## src/rtl/game_state_ctrl.sv

```systemverilog
// Game-state controller and LED-matrix overlay for Snake: tracks PLAY/PAUSE/OVER/WIN
// and drives registered red/green planes, blinking the apple or end banner when not playing.
module game_state_ctrl #(
  parameter int ROWS         = 16,
  parameter int COLS         = 16,
  parameter int BLINK_CYCLES = 25000000
) (
  input  logic                       clk,
  input  logic                       reset,
  input  logic [ROWS-1:0][COLS-1:0]  lights,
  input  logic [ROWS-1:0][COLS-1:0]  apple,
  input  logic [ROWS-1:0][COLS-1:0]  banner,
  input  logic                       collision,
  input  logic                       pause_req,
  input  logic                       restart,
  output logic [ROWS-1:0][COLS-1:0]  red_out,
  output logic [ROWS-1:0][COLS-1:0]  green_out,
  output logic [1:0]                 state_out,
  output logic                       game_active
);

  localparam int CW = $clog2(BLINK_CYCLES);
  localparam logic [CW-1:0] CNT_LAST = CW'(BLINK_CYCLES - 1);

  typedef enum logic [1:0] {
    PLAY  = 2'd0,
    PAUSE = 2'd1,
    OVER  = 2'd2,
    WIN   = 2'd3
  } state_t;

  state_t                     state, state_nxt;
  logic [CW-1:0]              blink_cnt, blink_cnt_nxt;
  logic                       phase, phase_nxt;
  logic [ROWS-1:0][COLS-1:0]  red_nxt, green_nxt;

  always_ff @(posedge clk or negedge reset) begin
    if (!reset) begin
      state     <= PLAY;
      blink_cnt <= '0;
      phase     <= 1'b1;
      red_out   <= '0;
      green_out <= '0;
    end else begin
      state     <= state_nxt;
      blink_cnt <= blink_cnt_nxt;
      phase     <= phase_nxt;
      red_out   <= red_nxt;
      green_out <= green_nxt;
    end
  end

  always_comb begin
    state_nxt     = state;
    blink_cnt_nxt = blink_cnt;
    phase_nxt     = phase;
    red_nxt       = '0;
    green_nxt     = '0;

    if (restart) begin
      state_nxt = PLAY;
    end else begin
      case (state)
        PLAY: begin
          // Loss is checked before win so a simultaneous full board and collision ends in OVER.
          if (lights == '0 || collision) state_nxt = OVER;
          else if (lights == '1)         state_nxt = WIN;
          else if (pause_req)            state_nxt = PAUSE;
        end
        PAUSE:   if (pause_req) state_nxt = PLAY;
        default: state_nxt = state;
      endcase
    end

    // Every new state starts with a full visible half-period.
    if (state == PLAY || state_nxt != state) begin
      blink_cnt_nxt = '0;
      phase_nxt     = 1'b1;
    end else if (blink_cnt == CNT_LAST) begin
      blink_cnt_nxt = '0;
      phase_nxt     = ~phase;
    end else begin
      blink_cnt_nxt = blink_cnt + CW'(1);
    end

    case (state)
      PLAY: begin
        red_nxt   = apple;
        green_nxt = lights;
      end
      PAUSE: begin
        red_nxt   = phase ? apple : '0;
        green_nxt = lights;
      end
      OVER:    red_nxt   = phase ? banner : '0;
      default: green_nxt = phase ? banner : '0;
    endcase
  end

  assign state_out   = state;
  assign game_active = (state == PLAY);

endmodule

```

## config.mk

```make
export PLATFORM = asap7
export DESIGN_NAME = game_state_ctrl
export DESIGN_NICKNAME = d
export VERILOG_FILES = /design/src/rtl/game_state_ctrl.sv
export SDC_FILE = /design/constraint.sdc
export NUM_CORES = 1
export LEC_CHECK = 0
export ABC_AREA = 0
export ABC_CLOCK_PERIOD_IN_PS = 640
export BUFFER_PORTS_ARGS = -buffer_cell BUFx2_ASAP7_75t_R
export CAP_MARGIN = 30
export CELL_PAD_IN_SITES_DETAIL_PLACEMENT = 0
export CELL_PAD_IN_SITES_GLOBAL_PLACEMENT = 1
export CORE_AREA = 2.5 2.5 41.1 41.3
export CORNER = WC
export CTS_CLUSTER_DIAMETER = 15
export CTS_CLUSTER_SIZE = 12
export DETAILED_ROUTE_END_ITERATION = 10
export DIE_AREA = 0 0 43.6 43.8
export PLACE_DENSITY = 0.69
export SLEW_MARGIN = 10
export SYNTH_ARGS = -nofsm -noshare
export SYNTH_HDL_FRONTEND = slang
export SYNTH_SLANG_ARGS = --single-unit
```

## constraint.sdc

```tcl
# times in ps, capacitances in fF
create_clock -name clk -period 640 [get_ports clk]
set_input_delay 96 -clock clk [delete_from_list [all_inputs] [get_ports clk]]
set_output_delay 96 -clock clk [all_outputs]
set_load 0.5 [all_outputs]
```

==> impl_results.md, run 1 <==
- Core Rows: 142
- Gate power share: 28.5%
- Clock power share: 36.2%
- Final net count: 6115
- Final Cycle Share: 97.1%
- Peak supply drop: 0.00271 V
- PortBufs: 1287
- Netlist cell types: 27
- Worst-margin pin slew: 312 ps
- CTS tree: built
- Clk_skew: 18.0 ps
- Hold WS: -0.197 ps
- Via count: 41800
- Die X: 43.6 um
- Inserted Clock Buffers: 51
- Total GRT Usage: 12.4%
- Crit path time final: 622 ps
- Post-layout util: 39.5%
- Failing checks: hold timing
- Post-DP HPWL: 16900 um
- Root Driver: BUFx8
- Final setup viols: 0
- Part of the power in registers: 35.3%
- Pwr/cell area: 3540 nW/um^2
- Mapped Area: 371 sq um
- Tot Pwr: 2.07 mW
- Register area: 205 sq um
- Antenna cells: 0
- Vias in the first global route: 32700
- Clock sinks: 540
- Critical path peak fanout: 111
- Htree depth: 2
- Area grow syn2layout: 57.2%
- CP Launch Type: flop
- Synth area leaders: DFFASRHQNx1 55%, AO32x1 16%, BUFx2 14%
- Max Fclk: 1610 MHz
- Die area: 1910 sq um
- # IOs: 1288
- Clk slew on worst S/H paths: 19 ps
- Internal Pwr Total: 1.44 mW
- Initial drt markers: 1613
- Slew Viols, Final: 0
- Hold Fails Final Rpt: 1
- Max_cap viols: 0
- Share of cells above drive strength 1: 55.5%
- Worst EP required: 544 ps
- DR pass1 iterations: 5
- RD Place Congestion: 0.649
- Sw frac: 30.2%
- Crit Path Class: reg2out
- Normalized max-slew margin: 2.43%
- Post-Syn Area per Cell: 0.144 sq um
- Area leader, netlist: DFFASRHQNx1
- Global-route wire length before repair: 26900 um
- Fillers: 7113
- Hold Path Class: in2reg
- Gate Count Post-Synth: 2574
- # DRC: 0
- Critical path arrival: 526 ps
- Worst Setup End Kind: output port
- Yosys Warn Count: 1
- Via/cell ratio: 7.33
- Antenna-violating nets left: 0
- Largest net degree at the start of global routing: 124
- Routed WL: 21600 um
- #FFs+latches synth: 540
- DP Area: 454 sq um
- Gr ovfl total: 0
- Switch Pwr: 0.624 mW
- Worst-skew pair later-pin latency: 154 ps
- Share of the synthesized area in the top cell type: 55.1%
- Fin area: 584 sq um
- Sequential element share of the synthesized area: 55.1%
- Die height: 43.8 um
- LEAKAGE: 5540 nW
- Core area: 1480 sq um
- Wire per inst: 3.78 um
- Status: finished with violations
- Footprint of the multi-input gates: 92.9 sq um
- Initial Utilization: 25.1%
- CTS max path bufs: 3
[power by group through the flow]
stage | sequential [mW] | combinational (mW) | clock, mW
finish | 0.729 | 0.589 | 0.748
CTS | 0.729 | 0.510 | 0.751
global placement | 0.739 | 0.421 | 0
floorplan | 0.733 | 0.243 | 0
global route | 0.732 | 0.614 | 0.778
detailed placement | 0.740 | 0.420 | 0
[metal layers]
| metal | track usage, % | wire length, um | up-vias |
|---|---|---|---|
| M1 | - | - | 13600 |
| M2 | 23.5 | 6020 | 21400 |
| M3 | 21.8 | 9080 | 5697 |
| M4 | 10.2 | 4600 | 1110 |
| M5 | 6.63 | 1850 | 24 |
| M6 | 0 | 21 | 2 |
| M7 | 0 | 3 | - |
[registers in the layout, summed over array words and instances (netlist names)]
register / cells
blink_cnt: 25
state_out: 2
phase: 1
red_out: 256
green_out: 256
[metrics by stage]
step                cells  setup WS [ps]  TNS, ps
floorplan            3113            107        0
global placement     4111           88.5        0
detailed placement   4111           83.5        0
CTS                  5006           4.24        0
global route         5703        -0.0183  -0.0183
finish               5703           18.4        0
[kinds of logic (layout without fill, tap and decap cells)]
group | count (synthesis) | count (layout) | share of synthesized area (%)
other | 1 | 540 | 0.0118
AO/OA/AOI/OAI | 588 | 588 | 18.7
XOR/XNOR | 7 | 7 | 0.306
buffers and inverters | 1222 | 3456 | 19.9
AND/OR/NAND/NOR | 216 | 216 | 6.00
flip-flops | 540 | 540 | 55.1
[path summary, 6_finish.rpt]
check                              from              to  slack [ps]  cells past startpoint
max                        state_out[1]     game_active          18                      4
min                         lights[255]  green_out[255]        -0.2                      2
max reg2reg                state_out[0]    red_out[150]          68                      5
min reg2reg                blink_cnt[4]    blink_cnt[4]         102                      2
max in group asynchronous         reset    red_out[128]         465                      3
min in group asynchronous         reset    red_out[230]          22                      3
[what timing repair did]
item,CTS,global route
hold buffers,837,693
setup endpoints to repair,1,2
setup buffers,0,1
hold endpoints to repair,547,435
[synthesized netlist by cell type (all sizes together)]
cell type,n
OA21,4
OR5,34
AO21,2
AND3,17
NOR2,3
BUF,697
AO31,1
OR4,46
AND2,9
OA211,3
NAND2,13
AND5,34
TIEHI,1
OR2,6
OR3,11
INV,525
AO22,59
DFFASRHQN,540
AO32,512
AND4,43
XOR2,5
OAI21,7
XNOR2,2
[area by class of cell]
cell class	count	area share, %
Multi-Input combinational cell	811	15.9
Sequential cell	540	35.1
Timing Repair Buffer	2873	36.3
Clock buffer	55	2.81
Inverter	525	3.95
Tap cell	356	1.78
Tie cell	540	4.05
Clock inverter	3	0.107
[cells in the final DEF (no fill, tap or decap), types with 14 or more instances in the layout]
master       netlist  layout
BUFx6f             1      14
AND4x1            43      43
INVx1            525     522
OR5x1             32      32
DFFASRHQNx1      540     540
OR4x1             46      46
AND3x1            17      17
AND5x1            34      34
BUFx16f            0      50
AO32x1           512     512
BUFx2            696    2832
TIEHIx1            1     540
AO22x1            59      59
[worst max-delay path: stages, from the launching register on]
cell and delay (ps):
DFFASRHQNx1 124, BUFx6f 57, BUFx10 59, AND2x2 63
BUFx2 31
Power figures use the tool's default switching activity.
==> run 2: changes to the inputs <==
- ABC_AREA: 0 -> 1
- CORE_AREA: 2.5 2.5 41.1 41.3 -> 2.5 2.5 41.4 41.6
- DIE_AREA: 0 0 43.6 43.8 -> 0 0 43.9 44.1
- PLACE_DENSITY: 0.69 -> 0.72
==> run 2 against run 1 <==
  * The run now ends clean
  * Cell area is 3.8% higher
  * Synthesized cell count grew 14%
  * Die area up 1.4%
  * Routed wire length shrank 1.8%
  * Critical path depth rose by 3
  * Non-clock buffer count fell by 308
  * Worst hold slack improved by 11 ps
  * Combinational power grew 12%
  * Global-route usage fell by 0.089 points
  * Count of clock-buffer cells in the layout grew 2
  * Flip-flop and latch count did not move
  * Critical path type is now reg2reg
  * Critical endpoint is now blink_cnt[14]
  * Largest cell class is now registers
  * Highest routed layer unchanged
==> impl_results.md, run 2 <==
- Initial Utilization: 26.6% (+1.4 points)
- Peak supply drop: 0.00206 V (-24%)
- Max_cap viols: 0 (unchanged)
- Die X: 43.9 um (+0.69%)
- Biggest regs: green_out: 256 flops, red_out: 256 flops, blink_cnt: 25 flops
- Share of the synthesized area in the top cell type: 51.0% (-4.1 points)
- Most used DFF post-synth: DFFASRHQNx1
- Critical path arrival: 688 ps (+162 ps)
- Wire per inst: 3.55 um (-6.1%)
- Inserted Clock Buffers: 52 (+2.0%)
- Tot Pwr: 2.16 mW (+4.7%)
- Hold Fails Final Rpt: 0 (-1)
- Sequential element share of the synthesized area: 51.0% (-4.1 points)
- Worst-skew pair later-pin latency: 147 ps (-6 ps)
- # DRC: 0 (unchanged)
- Vias in the first global route: 36200 (+11%)
- Fin area: 606 sq um (+3.8%)
- Core area: 1510 sq um (+2.1%)
- Htree depth: 2 (unchanged)
- #FFs+latches synth: 540 (unchanged)
- Share of cells above drive strength 1: 51.5% (-4.0 points)
- Slew Viols, Final: 0 (unchanged)
- R2R Setup Slk: 65 ps (-4 ps)
- PortBufs: 1287 (unchanged)
- Synth area leaders: DFFASRHQNx1 51%, AO32x1 15%, BUFx2 8.8%
- Crit path time final: 575 ps (-46.3 ps)
- Die height: 44.1 um (+0.68%)
- Gr ovfl total: 0 (unchanged)
- Max Fclk: 1740 MHz (+8.1%)
- Final Cycle Share: 89.9% (-7.2 points)
- Setup TNS: 0 ps (unchanged)
- RSZ-0062 raised after global routing: false
- Post-Syn Area per Cell: 0.137 sq um (-5.2%)
- Worst-margin pin slew: 275 ps (-37.3 ps)
- Core Rows: 144 (+1.4%)
- LEAKAGE: 5680 nW (+2.5%)
- Critical path peak fanout: 46 (-59%)
- Post-DP HPWL: 16500 um (-2.3%)
- Register area: 205 sq um (unchanged)
- Fillers: 7289 (+2.5%)
- Setup bufs post-CTS: 0 (unchanged)
- Global-route wire length before repair: 27700 um (+2.6%)
- Gate Count Post-Synth: 2933 (+14%)
- Total GRT Usage: 12.3% (-0.089 points)
- Yosys Warn Count: 1 (unchanged)
- Final setup viols: 0 (unchanged)
- Area leader, netlist: DFFASRHQNx1
- Antenna cells: 0 (unchanged)
- Footprint of the multi-input gates: 136 sq um (+47%)
- Clk slew on worst S/H paths: 19 ps (about the same)
- Routed WL: 21200 um (-1.8%)
- Normalized max-slew margin: 14.1% (+12 points)
- Pwr/cell area: 3570 nW/um^2 (+0.92%)
- Clock sinks: 540 (unchanged)
- Status: finished clean
- CP Launch Type: flop
- Hold WS: 10.7 ps (+10.9 ps)
- Antenna-violating nets left: 0 (unchanged)
- CTS tree: built
- Ys async rst share: 100% (unchanged)
- Crit Path Class: reg2reg
- Final net count: 6375 (+4.3%)
- Via/cell ratio: 7.06 (-3.7%)
- Via count: 42100 (+0.80%)
- Worst EP required: 753 ps (+209 ps)
- DP Worst Slack: 143 ps (+59.6 ps)
- Root Driver: BUFx8
- RD Place Congestion: 0.635 (-2.2%)
- CTS max path bufs: 3 (unchanged)
- Initial drt markers: 1314 (-19%)
- Area grow syn2layout: 51.0%
- Die area: 1940 sq um (+1.4%)
- Worst Setup End Kind: flop
- DR pass1 iterations: 5 (unchanged)
- Most frequent cells in the layout: 2530 x BUFx2, 541 x INVx1, 540 x DFFASRHQNx1, 540 x TIEHIx1, 512 x AO32x1
- Largest net degree at the start of global routing: 76 (-39%)
- DP Area: 499 sq um (+9.9%)
- Hold Path Class: in2reg
- Setup slack after layout: 64.7 ps (+46.3 ps)
- Most common cell in the synthesized netlist: INVx1
- Synth cell count leaders: 544 x INVx1, 540 x DFFASRHQNx1, 512 x AO32x1
- # IOs: 1288 (unchanged)
- Clk_skew: 13.9 ps (-4.10 ps)
- Mapped Area: 401 sq um (+8.0%)
- Netlist cell types: 32 (+19%)
- Leading cell type in the layout, fill and taps excluded: BUFx2
[run 2: report_power, final]
| part | internal (mW) | switching (mW) | total, mW |
|---|---|---|---|
| combinational | 0.330 | 0.322 | 0.657 |
| clock | 0.443 | 0.310 | 0.754 |
| sequential | 0.719 | 0.0330 | 0.753 |
| total | 1.49 | 0.666 | 2.16 |
[run 2: final cells by class]
cell class                 instances  area share, %
sequential                       540           33.8
timing repair buffer            2565           31.2
multi-input combinational       1353           22.5
inverter                         550           4.03
tie                              540           3.90
clock buffer                      57           2.80
tap                              361           1.74
clock inverter                     2         0.0361
[run 2: cell families after synthesis]
family / Yosys count / synth area share, %
other: 1 / 0.0109
AND/OR/NAND/NOR: 805 / 18.1
AO/OA/AOI/OAI: 546 / 15.8
XOR/XNOR: 2 / 0.0800
buffers and inverters: 1039 / 15.0
flip-flops: 540 / 51.0
[run 2: critical path, stage by stage, from the launching register on]
cell,delay [ps]
DFFASRHQNx1,140
INVx4,83
OR3x1,52
AND3x4,56
INVx3,23
AO21x1,93
INVx3,38
AND3x2,46
[run 2: worst paths after layout]
kind | to | startpoint | depth (start not counted)
hold reg to reg | blink_cnt[11] | blink_cnt[11] | 1
min in group asynchronous | green_out[209] | reset | 3
max in group asynchronous | green_out[171] | reset | 4
hold / removal | green_out[198] | banner[198] | 3
setup reg to reg | blink_cnt[14] | state_out[1] | 7
setup / recovery | blink_cnt[14] | state_out[1] | 7
[run 2: layer usage]
| metal | vias up | wire length [um] | GRT usage, % |
|---|---|---|---|
| M6 | 2 | 9 | 0 |
| M5 | 14 | 1940 | 6.76 |
| M1 | 14200 | - | - |
| M3 | 5016 | 8850 | 21.7 |
| M4 | 993 | 4250 | 9.30 |
| M2 | 21900 | 6120 | 23.7 |
| M7 | - | 3 | 0.0484 |
[run 2: per-stage QoR]
| step | instances | util, % |
|---|---|---|
| after CTS | 5692 | 38.8 |
| after detailed placement | 4685 | 33.0 |
| after global placement | 4685 | 33.0 |
| after global routing | 5968 | 40.1 |
| final | 5968 | 40.1 |
| after floorplan | 3472 | - |
[run 2: timing repair]
item / in CTS / in global routing
setup endpoints to repair: 1 / 1
hold buffers: 949 / 275
pin swaps: 0 / 0
endpoints found under the hold margin: 534 / 258
